[src/rtl/lake_cfg_pkg.sv]
// Shared constants, address-map offsets and commit-state encoding for the
// lakespec configuration loader.
package lake_cfg_pkg;

    localparam int CFG_CTRL_OFS         = 0;
    localparam int CFG_STATUS_OFS       = 1;
    localparam int CFG_STAT_PENDING_BIT = 0;
    localparam int CFG_STAT_LOADED_BIT  = 1;

    typedef enum logic {
        CFG_IDLE    = 1'b0,
        CFG_PENDING = 1'b1
    } cfg_state_e;

    function automatic int cfg_num_words(input int size, input int width);
        return (size + width - 1) / width;
    endfunction

endpackage

[src/rtl/lake_cfg_readback.sv]
// Registered read mux over the staging words and the STATUS register.
// One cycle of latency; read data holds until the next read.
module lake_cfg_readback
    import lake_cfg_pkg::*;
#(
    parameter int NUM_WORDS      = 16,
    parameter int CFG_DATA_WIDTH = 32,
    parameter int CFG_ADDR_WIDTH = 32
) (
    input  logic                                clk,
    input  logic                                rst_n,
    input  logic                                rd_en,
    input  logic [CFG_ADDR_WIDTH-1:0]           rd_addr,
    input  logic [NUM_WORDS*CFG_DATA_WIDTH-1:0] staging,
    input  logic                                pending,
    input  logic                                loaded,
    output logic [CFG_DATA_WIDTH-1:0]           rd_data,
    output logic                                rd_valid
);

    localparam int IDX_W = (NUM_WORDS > 1) ? $clog2(NUM_WORDS) : 1;
    localparam logic [CFG_ADDR_WIDTH-1:0] STATUS_ADDR =
        CFG_ADDR_WIDTH'(NUM_WORDS + CFG_STATUS_OFS);

    logic [CFG_DATA_WIDTH-1:0] rd_data_q, rd_data_d;
    logic                      rd_valid_q, rd_valid_d;

    // CTRL and unmapped addresses fall through to zero.
    always_comb begin
        rd_data_d  = rd_data_q;
        rd_valid_d = rd_en;
        if (rd_en) begin
            rd_data_d = '0;
            if (rd_addr < CFG_ADDR_WIDTH'(NUM_WORDS)) begin
                rd_data_d = staging[int'(rd_addr[IDX_W-1:0])*CFG_DATA_WIDTH +: CFG_DATA_WIDTH];
            end else if (rd_addr == STATUS_ADDR) begin
                rd_data_d[CFG_STAT_PENDING_BIT] = pending;
                rd_data_d[CFG_STAT_LOADED_BIT]  = loaded;
            end
        end
    end

    always_ff @(posedge clk or negedge rst_n) begin
        if (!rst_n) begin
            rd_data_q  <= '0;
            rd_valid_q <= 1'b0;
        end else begin
            rd_data_q  <= rd_data_d;
            rd_valid_q <= rd_valid_d;
        end
    end

    assign rd_data  = rd_data_q;
    assign rd_valid = rd_valid_q;

endmodule

[src/rtl/lake_config_loader.sv]
// Config-bus front end for lakespec: word writes assemble a staging vector,
// CTRL commits copy it into the active register (after the first, only on flush).
module lake_config_loader
    import lake_cfg_pkg::*;
#(
    parameter int CONFIG_MEMORY_SIZE = 512,
    parameter int CFG_DATA_WIDTH     = 32,
    parameter int CFG_ADDR_WIDTH     = 32
) (
    input  logic                          clk,
    input  logic                          rst_n,
    input  logic                          flush,
    input  logic [CFG_ADDR_WIDTH-1:0]     config_config_addr,
    input  logic [CFG_DATA_WIDTH-1:0]     config_config_data,
    input  logic                          config_write,
    input  logic                          config_read,
    output logic [CFG_DATA_WIDTH-1:0]     config_rd_data,
    output logic                          config_rd_valid,
    output logic [CONFIG_MEMORY_SIZE-1:0] config_memory,
    output logic                          config_loaded,
    output logic                          commit_pending
);

    localparam int NUM_WORDS = cfg_num_words(CONFIG_MEMORY_SIZE, CFG_DATA_WIDTH);
    localparam int PAD_W     = NUM_WORDS * CFG_DATA_WIDTH;
    localparam int IDX_W     = (NUM_WORDS > 1) ? $clog2(NUM_WORDS) : 1;
    // Bits of the padded last word beyond CONFIG_MEMORY_SIZE are never stored.
    localparam logic [PAD_W-1:0] VALID_MASK = {PAD_W{1'b1}} >> (PAD_W - CONFIG_MEMORY_SIZE);
    localparam logic [CFG_ADDR_WIDTH-1:0] CTRL_ADDR =
        CFG_ADDR_WIDTH'(NUM_WORDS + CFG_CTRL_OFS);

    logic [PAD_W-1:0]              staging_q, staging_d;
    logic [CONFIG_MEMORY_SIZE-1:0] active_q, active_d;
    logic                          loaded_q, loaded_d;
    cfg_state_e                    state_q, state_d;

    logic             stage_hit;
    logic             commit_req;
    logic [IDX_W-1:0] wr_idx;

    assign stage_hit  = config_config_addr < CFG_ADDR_WIDTH'(NUM_WORDS);
    assign commit_req = config_write && (config_config_addr == CTRL_ADDR) && config_config_data[0];
    assign wr_idx     = config_config_addr[IDX_W-1:0];

    always_comb begin
        staging_d = staging_q;
        active_d  = active_q;
        loaded_d  = loaded_q;
        state_d   = state_q;
        if (config_write && stage_hit) begin
            staging_d[int'(wr_idx)*CFG_DATA_WIDTH +: CFG_DATA_WIDTH] = config_config_data;
            staging_d = staging_d & VALID_MASK;
        end
        // Transfer uses staging_q, so a same-edge word write stays in staging only.
        case (state_q)
            CFG_IDLE: if (commit_req) state_d = CFG_PENDING;
            CFG_PENDING: begin
                if (flush || !loaded_q) begin
                    active_d = staging_q[CONFIG_MEMORY_SIZE-1:0];
                    loaded_d = 1'b1;
                    state_d  = CFG_IDLE;
                end
            end
            default: state_d = CFG_IDLE;
        endcase
    end

    always_ff @(posedge clk or negedge rst_n) begin
        if (!rst_n) begin
            staging_q <= '0;
            active_q  <= '0;
            loaded_q  <= 1'b0;
            state_q   <= CFG_IDLE;
        end else begin
            staging_q <= staging_d;
            active_q  <= active_d;
            loaded_q  <= loaded_d;
            state_q   <= state_d;
        end
    end

    assign config_memory  = active_q;
    assign config_loaded  = loaded_q;
    assign commit_pending = (state_q == CFG_PENDING);

    lake_cfg_readback #(
        .NUM_WORDS      (NUM_WORDS),
        .CFG_DATA_WIDTH (CFG_DATA_WIDTH),
        .CFG_ADDR_WIDTH (CFG_ADDR_WIDTH)
    ) u_readback (
        .clk      (clk),
        .rst_n    (rst_n),
        .rd_en    (config_read),
        .rd_addr  (config_config_addr),
        .staging  (staging_q),
        .pending  (commit_pending),
        .loaded   (loaded_q),
        .rd_data  (config_rd_data),
        .rd_valid (config_rd_valid)
    );

endmodule

[config.mk]
export PLATFORM = ihp-sg13g2
export DESIGN_NAME = lake_config_loader
export DESIGN_NICKNAME = d
export VERILOG_FILES = /design/src/rtl/lake_cfg_pkg.sv /design/src/rtl/lake_cfg_readback.sv /design/src/rtl/lake_config_loader.sv
export SDC_FILE = /design/constraint.sdc
export NUM_CORES = 1
export LEC_CHECK = 0
export ABC_AREA = 1
export ABC_CLOCK_PERIOD_IN_PS = 3650
export BUFFER_PORTS_ARGS = -buffer_cell sg13g2_buf_4
export CAP_MARGIN = 30
export CORE_AREA = 18 18 500 503
export DETAILED_ROUTE_END_ITERATION = 8
export DIE_AREA = 0 0 518 521
export PLACE_DENSITY = 0.66
export SLEW_MARGIN = 20
export SYNTH_ARGS = -nofsm -noshare
export SYNTH_HDL_FRONTEND = slang
export SYNTH_HIERARCHICAL = 1
export SYNTH_SLANG_ARGS = --single-unit
[constraint.sdc]
create_clock -name clk -period 3.65 [get_ports clk]
set_clock_uncertainty 0.2 [all_clocks]
set_input_delay 0.365 -clock clk [delete_from_list [all_inputs] [get_ports clk]]
set_output_delay 0.365 -clock clk [all_outputs]
set_load 0.05 [all_outputs]
# --- Yosys cells after proc, flatten, opt, wreduce, memory -nomap -nowiden ---
# Index checks and enable logic that the tools add are counted.
totals:
  output_inout_bits: 547
  input_bits: 69
  ff_bits: 1059
classes:
  bitwise_logic: 1
  order_cmp: 1
  n_eq_ne: 2
  addsub: 1
  n_shift: 3
  n_reduce_logical: 6
  mux: 7
ops:
  columns: ["op", "count"]
  rows:
  - ["bitwise mux 512 bit", 1]
  - ["variable shift 32 x 33 -> 512 bit (first input constant)", 1]
  - ["indexed part select 32 x 33 -> 512 bit", 1]
  - ["indexed part select 512 x 10 -> 32 bit", 1]
  - ["equality test 32 x 5 -> 1 bit (second input constant)", 2]
  - ["negator 9 -> 33 bit", 1]
  - ["less-than comparator 32 x 5 -> 1 bit (second input constant)", 1]
  - ["2-to-1 mux 30 bit", 1]
  - ["2-to-1 mux 2 bit", 2]
  - ["logical AND 1 bit", 3]
  - ["2-to-1 mux 1 bit", 2]
  - ["case mux 1 bit (2 select lines)", 1]
  - ["AND reduction 2 bit", 1]
  - ["logical NOT 1 bit", 1]
  - ["logical OR 1 bit", 1]
  - ["inverter 1 bit", 1]

# --- Logic depth before layout (Yosys ltp) ---
# Gate-level depths: netlist of the first run.
logic_depth:
  depth_word: 5
  depth_mapped: 11
  ltp_nobuf: 9

# --- By module ---
# Netlist of the first run, hierarchy kept.
by_module_without_submodules:
  columns: ["module", "n_inst", "cells_each", "seq_area_each_um2", "area_each_um2"]
  rows:
  - ["lake_config_loader", 1, 3931, 50262.5, 78267.8]
  - ["lake_cfg_readback", 1, 1495, 1616.6, 14023.5]

# --- Worst setup path after synthesis of the first run ---
# OpenSTA, ideal clock, no wires.
synth_timing:
  path_type: "input-to-reg"
  from: "input config_config_addr[1]"
  to: "register staging_q[311]"
  t_arrival_ns: 1.145
  cell_stages: 9
  n_path_buf: 4
  path_slack_ns: 2.178
  t_required_ns: 3.322
  cell_sequence: "buf_8 > nor3_2 > buf_8 > inv_2 > nor2_1 > buf_4 > nand2_2 > buf_8 > o21ai_1"
synth_between:
  elab_chain_len: 3
  elab_cells_between_ends: 6
  cone_classes: "add/sub (1); order compare (1); shift (2); mux (1); reduce/logical (1)"
synth_rtl:
  columns: ["item", "line_no", "rtl"]
  rows:
  - ["from (decl)", "lake_config_loader.sv:13", "input logic [CFG_ADDR_WIDTH-1:0] config_config_addr,"]
  - ["negator 9 -> 33 bit", "lake_config_loader.sv:51", "staging_d[int'(wr_idx)*CFG_DATA_WIDTH +: CFG_DATA_WIDTH] = config_config_data;"]
  - ["indexed part select 32 x 33 -> 512 bit / variable shift 32 x 33 -> 512 bit (equally long branches)", "lake_config_loader.sv:51", null]
  - ["bitwise mux 512 bit", "lake_config_loader.sv:51", null]
  - ["to (signal assigned)", "lake_config_loader.sv:75", "staging_q <= staging_d;"]
  - ["to (decl)", "lake_config_loader.sv:32", "logic [PAD_W-1:0] staging_q, staging_d;"]
# Parallel ways exist; a longest one is shown, timed or not.
# A chain may end at the register's enable or synchronous reset.

# --- Worst setup path in the final report of the first run ---
layout_timing:
  from: "input config_config_addr[7]"
  to: "register staging_q[498]"
layout_between:
  elab_chain_len: 2
layout_rtl:
  columns: ["item", "line_no", "rtl"]
  rows:
  - ["less-than comparator 32 x 5 -> 1 bit", "lake_config_loader.sv:41", "assign stage_hit = config_config_addr < CFG_ADDR_WIDTH'(NUM_WORDS);"]
  - ["logical AND 1 bit", "lake_config_loader.sv:50", "if (config_write && stage_hit) begin"]
# Every way passes these cells.

==> impl_results.md, run 1 <==
- Maxcap violations: 0
- Clock Tree Buf Depth: 4
- Nets: 6644
- Critical Path Fanout Max: 8
- ANT cells: 0
- GRT Util Overall: 0.122
- Req. time, crit path: 3740 ps
- Register area share after synthesis: 0.562
- Placement Rows: 128
- RSZ-0062 raised after global routing: false
- DIE HEIGHT: 521 microns
- Syn Area/Cell: 17.0 sq um
- Setup tns final: 0 ps
- Clock latency on the worst-skew pair: 420 ps
- Metal3 wire len: 135000 microns
- LEAKAGE: 8490 nW
- Endpoints failing setup: 0
- Routed WL: 264000 microns
- Final core utilization: 0.472
- Setup bufs post-CTS: 0
- Max Used Layer: Metal5
- Placer Congestion: 0.557
- Synthesis Warnings: 4
- Num CTS Buffers: 182
- Hold Vio Cnt, Final: 0
- Hold_buf cts: 34
- Max-slew violation count: 0
- Pin count of the biggest net entering global routing: 17
- Synthesized instance count: 5426
- Worst EP arrival: 2680 ps
- CTS sink count: 1059
- N_taps: 0
- Critical Path Sink Type: register
- Yosys reg bits: 1059
- Layout area overhead: 19.0%
- Port Buffer Count: 615
- Crit path launch type: input pin
- Residual DRC: 0
- Initial antenna violation count: 2
- Drt wl/cell: 40.2 microns
- CP cell instances: dlygate4sd3_1 > buf_4 > nor2_2 > nand2_2 > nor2_1 > nand2_2 > nor3_2 > buf_2 > buf_1 > buf_1 > buf_1 > buf_1 > nand4_1 > nand2_1
- Fillcell total: 13.3k
- Global-route wire length before repair: 370000 microns
- TritonCTS clock tree: built
- Metal4 wire len: 10400 microns
- Die Footprint: 0.270 sq mm
- GRT Residual Overflow: 0
- Failing checks: max-fanout violations
- TritonRoute pass-1 iters: 7
- Max Clk Rate: 0.385 GHz
- PwrDens: 248 mW/mm^2
- Core Footprint: 0.233 sq mm
- IO Count: 616
- Vias in the first global route: 42.8k
- Share of cells above drive strength 1: 0.164
- Post-Syn Area: 0.0923 sq mm
- Root Buffer: buf_16
- Hold/Removal Path Class: reg2reg
- Worst path slowest cell: dlygate4sd3_1
- Reg clk slew, reported paths: 30 ps
- Worst slew margin: 0.569
- Crit-path most repeated cell: buf_1
- H-tree lvl count: 5
- Crit Path Class: in2reg
- Post-route antenna net violation count: 0
- First DRT Iteration DRCs: 2685
- Count of cell types in the netlist: 29
- Final period utilization: 0.711
- Via count: 42.3k
- Worst-Margin Slew: 1080 ps
- Initial Utilization: 0.396
- DP HPWL: 214000 microns
- Max-fanout violation count: 1
- Status: finished, violations left
- # resized after CTS: 0
- Vias per std cell: 6.43
- Die X: 518 microns
- WL Metal2: 118000 microns
- Max rail drop VDD: 10.2 mV
- Largest stage delay, worst path: 360 ps
- Minimum clock period: 2590 ps
- Mapped Nets: 5495
==> cell usage in the layout, fill, tap and decap left out, drive strengths merged <==
cell / n
mux2: 178
nand3: 505
nand3b: 65
nor2b: 67
nand2b: 229
inv: 571
dfrbpq: 1059
buf: 1578
and2: 1
nand2: 1077
xnor2: 1
nor2: 214
nand4: 167
o21ai: 658
a21oi: 158
nor4: 1
nor3: 16
dlygate4sd3: 34
==> critical path: cells and delay by family <==
kind	cells	cell delay [ps]
AND/OR/NAND/NOR	7	790
buffers and inverters	7	1510
==> report_power, final <==
part / internal (mW) / switching, mW
combinational: 0.218 / 0.652
sequential: 15.2 / 0.000108
clock: 7.49 / 3.74
total: 22.9 / 4.39
==> worst paths after layout <==
| check | from | end | slack, ps | cells past startpoint |
|---|---|---|---|---|
| max | config_config_addr[7] | staging_q[498]$_DFFE_PN0P_ | 1060 | 14 |
| min | config_memory[266]$_DFFE_PN0P_ | config_memory[266]$_DFFE_PN0P_ | 90 | 2 |
| max reg2reg | config_loaded$_DFFE_PN0P_ | config_memory[462]$_DFFE_PN0P_ | 1120 | 7 |
| min reg2reg | config_memory[266]$_DFFE_PN0P_ | config_memory[266]$_DFFE_PN0P_ | 90 | 2 |
| max in group asynchronous | rst_n | staging_q[453]$_DFFE_PN0P_ | 2080 | 5 |
| min in group asynchronous | rst_n | config_memory[190]$_DFFE_PN0P_ | 120 | 2 |
==> sequential cells by signal (all words and copies together) (netlist names) <==
register / cells
commit_pending: 1
config_loaded: 1
config_memory: 512
staging_q: 512
u_readback/rd_data: 32
u_readback/rd_valid: 1
==> cell usage after synthesis <==
master	n	area share
a21oi_1	158	0.016
buf_16	12	0.0059
nor3_2	6	0.0011
nor2b_1	63	0.0062
nand4_1	167	0.020
mux2_1	178	0.035
buf_1	113	0.0089
and2_1	1	0.000098
buf_2	182	0.018
nor3_1	10	0.00098
nor2_1	183	0.014
inv_1	550	0.032
nand2_2	192	0.023
nor4_2	1	0.00024
inv_2	10	0.00079
buf_4	40	0.0063
inv_4	6	0.00071
nand3b_1	65	0.0089
nand2_1	885	0.070
dfrbpq_1	1059	0.56
nand3_1	505	0.050
nor2_2	31	0.0037
buf_8	110	0.028
o21ai_1	658	0.065
nand2b_1	229	0.023
dlygate4sd2_1	2	0.00031
nor2b_2	4	0.00055
inv_8	5	0.00098
xnor2_1	1	0.00016
==> routing by layer <==
metal	global-route usage	up-vias
Metal4	0.00418	48
Metal1	-	20800
Metal5	0.000364	-
Metal2	0.260	20100
Metal3	0.227	1409
==> through the flow <==
step           total power [mW]  cell area, sq um  cells  setup WS, ps  hold WS (ps)
3_3_place_gp               16.1            101000   6357           887          81.1
6_report                   27.3            110000   6579          1060          88.0
3_5_place_dp               16.1            101000   6357           855          84.5
4_1_cts                    27.3            110000   6579          1080          14.0
2_1_floorplan              15.7             92300   5426          2180          72.1
5_1_grt                    27.8            110000   6579           923          43.6
==> cells by family after synthesis <==
logic type,count (synthesis),synth area share
xor+xnor,1,0.000157
mux,178,0.0350
simple gates,2342,0.220
compound gates,816,0.0802
flops,1059,0.562
buf+inv,1030,0.102
==> final cells by class <==
class / count / area [sq um] / share of cell area
clock buffer: 188 / 8530 / 0.0776
timing repair buffer: 1424 / 15200 / 0.139
multi-input combinational: 3337 / 31000 / 0.282
sequential: 1059 / 51900 / 0.472
inverter: 571 / 3220 / 0.0293
(Power assumes the default switching activity.)
==> inputs of run 2 (changes only) <==
- ABC_CLOCK_PERIOD_IN_PS: 3650 -> 2400
- clock period: 3.65 -> 2.4 ns (I/O delays scaled with it)
==> impl_results.md, run 2 (synthesis results as in run 1) <==
- Status: finished, violations left (unchanged)
- Failing checks: max-fanout violations (unchanged)
- Max rail drop VDD: 10.1 mV (was 10.2 mV)
- Crit Path Class: in2reg (unchanged)
- H-tree lvl count: 5 (unchanged)
- TritonRoute pass-1 iters: 5 (was 7)
- N_taps: 0 (unchanged)
- CTS sink count: 1059 (unchanged)
- Worst slew margin: 0.785 (was 0.569)
- Drt wl/cell: 39.7 microns (was 40.2 microns)
- Minimum clock period: 2270 ps
- Most common cell after layout, fill and taps aside: dfrbpq_1 (unchanged)
- DIE HEIGHT: 521 microns (unchanged)
- Endpoints failing setup: 0 (unchanged)
- First DRT Iteration DRCs: 2610 (was 2685)
- Vias per std cell: 6.37 (was 6.43)
- Core Footprint: 0.233 sq mm (unchanged)
- Post-Layout Cell Count: 6707 (was 6579)
- Setup tns final: 0 ps (unchanged)
- Layout area overhead: 20.8% (was 19.0%)
- Pin count of the biggest net entering global routing: 17 (unchanged)
- Maxcap violations: 0 (unchanged)
- Nets: 6772 (was 6644)
- Clock Tree Buf Depth: 4 (unchanged)
- Worst-Margin Slew: 540 ps (was 1080 ps)
- Reg clk slew, reported paths: 20 ps (was 30 ps)
- Final period utilization: 0.948
- GRT Residual Overflow: 0 (unchanged)
- Initial Utilization: 0.396 (unchanged)
- Hold Vio Cnt, Final: 0 (unchanged)
- Placed Cells: 6468 (was 6357)
- Port Buffer Count: 615 (unchanged)
- Final core utilization: 0.478 (was 0.472)
- Residual DRC: 0 (unchanged)
- TritonCTS clock tree: built (unchanged)
- Hold/Removal Path Class: in2reg (was reg2reg)
- Die X: 518 microns (unchanged)
- Clock latency on the worst-skew pair: 420 ps (about the same)
- Vias in the first global route: 43.3k (was 42.8k)
- Global-route wire length before repair: 373000 microns (was 370000 microns)
- Max-fanout violation count: 1 (unchanged)
- Max Clk Rate: 0.440 GHz
- PwrDens: 373 mW/mm^2 (was 248 mW/mm^2)
- DP HPWL: 216000 microns (was 214000 microns)
- ANT cells: 0 (unchanged)
- Fillcell total: 13.2k (was 13.3k)
- GRT Util Overall: 0.124 (was 0.122)
- Share of cells above drive strength 1: 0.174 (was 0.164)
- Critical Path Sink Type: register (unchanged)
- Critical Path Fanout Max: 3 (was 8)
- Placer Congestion: 0.555 (was 0.557)
- LEAKAGE: 8400 nW (was 8490 nW)
- Worst EP arrival: 2380 ps (was 2680 ps)
- Most frequent cells in the layout: dfrbpq_1, nand2_1, buf_1 (unchanged)
- Max-slew violation count: 0 (unchanged)
- Root Buffer: buf_16 (unchanged)
- Hold_ws: 87.8 ps (was 88.0 ps)
- Die Footprint: 0.270 sq mm (unchanged)
- IO Count: 616 (unchanged)
- Total Power: 41.5 mW (was 27.3 mW)
- Placement Rows: 128 (unchanged)
- Req. time, crit path: 2500 ps (was 3740 ps)
- Post-route antenna net violation count: 0 (unchanged)
- Routed WL: 266000 microns (was 264000 microns)
- Via count: 42.7k (was 42.3k)
- Crit path launch type: input pin (unchanged)
- RSZ-0062 raised after global routing: false (unchanged)
- Num CTS Buffers: 182 (unchanged)
- Initial antenna violation count: 3 (was 2)
[run 2: final timing paths]
kind                                           startpoint                                 to  slack [ps]  cells past startpoint
min in group asynchronous                           rst_n     config_memory[458]$_DFFE_PN0P_         470                      3
hold / removal                      config_config_addr[2]         staging_q[196]$_DFFE_PN0P_          90                      5
setup / recovery                    config_config_addr[8]  u_readback/rd_data[1]$_DFFE_PN0P_         130                     12
setup reg to reg                config_loaded$_DFFE_PN0P_     config_memory[163]$_DFFE_PN0P_         670                      9
hold reg to reg            config_memory[144]$_DFFE_PN0P_     config_memory[144]$_DFFE_PN0P_          90                      2
max in group asynchronous                           rst_n      config_memory[29]$_DFFE_PN0P_         760                      6
[run 2: through the flow]
step	worst slack [ps]	area, sq um
after floorplan	1050	92300
after global placement	321	102000
after detailed placement	272	102000
after CTS	289	111000
after global routing	134	111000
final	125	111000
[run 2: layout make-up]
class | instances | area, sq um | area share
Sequential cell | 1059 | 51900 | 0.465
Multi-Input combinational cell | 3337 | 31000 | 0.278
Timing Repair Buffer | 1552 | 16900 | 0.151
Clock buffer | 188 | 8530 | 0.0765
Inverter | 571 | 3220 | 0.0289
[run 2: report_power, final]
part           internal, mW  switching, mW
clock network          11.4           5.67
registers              23.1       0.000289
logic                 0.376          0.992
[run 2: worst max-delay path: stages]
cell and delay (ps):
dlygate4sd3_1 360, buf_4 80, nor2_2 50, dlygate4sd3_1 360
nand2_1 70, nor2b_2 80, dlygate4sd3_1 390, nand3_1 120
nor3_1 130, dlygate4sd3_1 410, nor2b_1 40, nand2_2 30
[run 2: metal layers]
| layer | vias to the layer above | track usage | part of all wire | routed length [microns] |
|---|---|---|---|---|
| Metal2 | 20300 | 0.261 | 0.45 | 119000 |
| Metal4 | 26 | 0.00589 | 0.040 | 10600 |
| Metal3 | 1376 | 0.230 | 0.51 | 136000 |
| Metal1 | 21000 | - | - | - |
| Metal5 | - | 0 | 0.00076 | 203 |
[run 2: what timing repair did]
action | CTS | global route
endpoints found under the hold margin | 272 | 0
resized for setup | 0 | 0
setup buffers | 0 | 0
hold buffers | 51 | 0
==> inputs of run 3 (changes only) <==
- CORE_AREA: 18 18 500 503 -> 24 24 506 509
- DIE_AREA: 0 0 518 521 -> 0 0 530 533
==> impl_results.md, run 3 (synthesis results as in run 1) <==
- Status: finished, violations left (unchanged)
- Failing checks: max-fanout violations (unchanged)
- Clock Tree Buf Depth: 4 (unchanged)
- Switching Share: 0.161 (was 0.160)
- Worst slew margin: 0.787 (was 0.785)
- CTS sink count: 1059 (unchanged)
- IO Count: 616 (unchanged)
- Pin count of the biggest net entering global routing: 17 (unchanged)
- Vias in the first global route: 43.5k (was 43.3k)
- Metal3 wire len: 139000 microns (was 136000 microns)
- Most common cell after layout, fill and taps aside: dfrbpq_1 (unchanged)
- Num CTS Buffers: 182 (unchanged)
- Fillcell total: 13.1k (was 13.2k)
- First DRT Iteration DRCs: 2771 (was 2610)
- Worst-Margin Slew: 534 ps (was 540 ps)
- GRT Residual Overflow: 0 (unchanged)
- Worst path slowest cell: dlygate4sd3_1 (unchanged)
- Nets: 6773 (was 6772)
- Via count: 42.9k (was 42.7k)
- Max Used Layer: Metal5 (unchanged)
- GRT Util Overall: 0.120 (was 0.124)
- N_taps: 0 (unchanged)
- ANT cells: 0 (unchanged)
- Initial Utilization: 0.399 (was 0.396)
- Max Clk Rate: 0.428 GHz (was 0.440 GHz)
- Reg clk slew, reported paths: 30 ps (was 20 ps)
- # resized after CTS: 0 (unchanged)
- TritonRoute pass-1 iters: 7 (was 5)
- Hold Vio Cnt, Final: 0 (unchanged)
- Max rail drop VDD: 10.7 mV (was 10.1 mV)
- Max-slew violation count: 0 (unchanged)
- Largest stage delay, worst path: 380 ps (was 410 ps)
- Vias per std cell: 6.40 (was 6.37)
- Sequential Power Share: 0.555 (was 0.556)
- Drt wl/cell: 40.5 microns (was 39.7 microns)
- Metal4 wire len: 9940 microns (was 10600 microns)
- Worst EP arrival: 2430 ps (was 2380 ps)
- Clk pwr share: 0.411 (about the same)
- DP HPWL: 221000 microns (was 216000 microns)
- Port Buffer Count: 615 (unchanged)
- Crit path launch type: input pin (unchanged)
- Hold/Removal Path Class: reg2reg (was in2reg)
- DIE HEIGHT: 533 microns (was 521 microns)
- Post-route antenna net violation count: 0 (unchanged)
- Most frequent cells in the layout: dfrbpq_1, nand2_1, buf_1 (unchanged)
- Root Buffer: buf_16 (unchanged)
- Max-fanout violation count: 1 (unchanged)
- RSZ-0062 raised after global routing: false (unchanged)
- Maxcap violations: 0 (unchanged)
- WL Metal2: 122000 microns (was 119000 microns)
- Reg area: 0.0519 sq mm (unchanged)
- Clock latency on the worst-skew pair: 420 ps (about the same)
- Layout area overhead: 20.9% (was 20.8%)
- Global-route wire length before repair: 379000 microns (was 373000 microns)
- Placement Rows: 127 (was 128)
- Initial antenna violation count: 3 (unchanged)
- P_int: 34.9 mW (about the same)
- Residual DRC: 0 (unchanged)
- Die X: 530 microns (was 518 microns)
- LEAKAGE: 8300 nW (was 8400 nW)
- Endpoints failing setup: 0 (unchanged)
- Routed WL: 272000 microns (was 266000 microns)
- H-tree lvl count: 5 (unchanged)
- Critical Path Fanout Max: 8 (was 3)
- Die Footprint: 0.282 sq mm (was 0.270 sq mm)
- Placer Congestion: 0.569 (was 0.555)
- Critical Path Sink Type: register (unchanged)
- Setup tns final: 0 ps (unchanged)
- TritonCTS clock tree: built (unchanged)
- Hold_ws: 89.8 ps (was 87.8 ps)
- Req. time, crit path: 2500 ps (about the same)
- CP cell instances: dlygate4sd3_1 > buf_4 > nor2_2 > dlygate4sd3_1 > nand2_2 > nor2_2 > nand2_2 > nor3_2 > buf_8 > buf_4 > buf_1 > buf_1 > nand4_1 > nand2_1 (was dlygate4sd3_1 > buf_4 > nor2_2 > dlygate4sd3_1 > nand2_1 > nor2b_2 > dlygate4sd3_1 > nand3_1 > nor3_1 > dlygate4sd3_1 > nor2b_1 > nand2_2)
- Combined area of the multi-input logic cells: 0.0310 sq mm (unchanged)
- Minimum clock period: 2340 ps (was 2270 ps)
- Crit Path Class: in2reg (unchanged)
- Comb pwr share: 0.033 (about the same)
- Psw: 6.68 mW (was 6.66 mW)
- PwrDens: 372 mW/mm^2 (was 373 mW/mm^2)
- Core Footprint: 0.231 sq mm (was 0.233 sq mm)
- Share of cells above drive strength 1: 0.180 (was 0.174)
- Final period utilization: 0.973 (was 0.948)
run 3: critical path: cells and delay by family:
kind | cells | cell delay (ps)
buf+inv | 7 | 1500
simple gates | 7 | 690
run 3: power by group through the flow:
stage / Combinational [mW] / Clock [mW] / Sequential [mW]
3_5_place_dp: 1.32 / 0 / 23.3
6_report: 1.39 / 17.1 / 23.1
5_1_grt: 1.51 / 17.7 / 23.1
2_1_floorplan: 0.550 / 0 / 23.3
3_3_place_gp: 1.31 / 0 / 23.3
4_1_cts: 1.38 / 17.0 / 23.1
run 3: path summary, 6_finish.rpt:
| check | startpoint | end | slack, ps | cells past startpoint |
|---|---|---|---|---|
| hold reg to reg | config_memory[166]$_DFFE_PN0P_ | config_memory[166]$_DFFE_PN0P_ | 90 | 2 |
| hold / removal | config_memory[166]$_DFFE_PN0P_ | config_memory[166]$_DFFE_PN0P_ | 90 | 2 |
| min in group asynchronous | rst_n | staging_q[124]$_DFFE_PN0P_ | 430 | 3 |
| setup reg to reg | config_loaded$_DFFE_PN0P_ | config_memory[94]$_DFFE_PN0P_ | 580 | 9 |
| setup / recovery | config_config_addr[20] | staging_q[475]$_DFFE_PN0P_ | 60 | 14 |
| max in group asynchronous | rst_n | u_readback/rd_data[28]$_DFFE_PN0P_ | 770 | 6 |
run 3: area by class of cell:
type,count,area share
multi-input combinational,3337,0.277
sequential,1059,0.465
clock buffer,188,0.0764
inverter,571,0.0289
timing repair buffer,1553,0.152
run 3: per-stage QoR:
step | worst slack, ps | util | power [mW] | cells | area (sq um)
after floorplan | 1050 | - | 23.8 | 5426 | 92300
after global placement | 313 | 0.442 | 24.6 | 6469 | 102000
after detailed placement | 295 | 0.442 | 24.6 | 6469 | 102000
after CTS | 163 | 0.482 | 41.5 | 6708 | 112000
after global routing | 39.7 | 0.482 | 42.3 | 6708 | 112000
final | 64.1 | 0.482 | 41.6 | 6708 | 112000
run 3: metal layers:
| metal | global-route usage | vias up |
|---|---|---|
| Metal3 | 0.224 | 1311 |
| Metal1 | - | 21000 |
| Metal4 | 0.00320 | 40 |
| Metal2 | 0.256 | 20500 |
| Metal5 | 0.000167 | - |
run 3: timing repair:
action,in CTS,in global routing
hold buffers,51,0
setup buffers,0,0
endpoints found under the hold margin,277,0
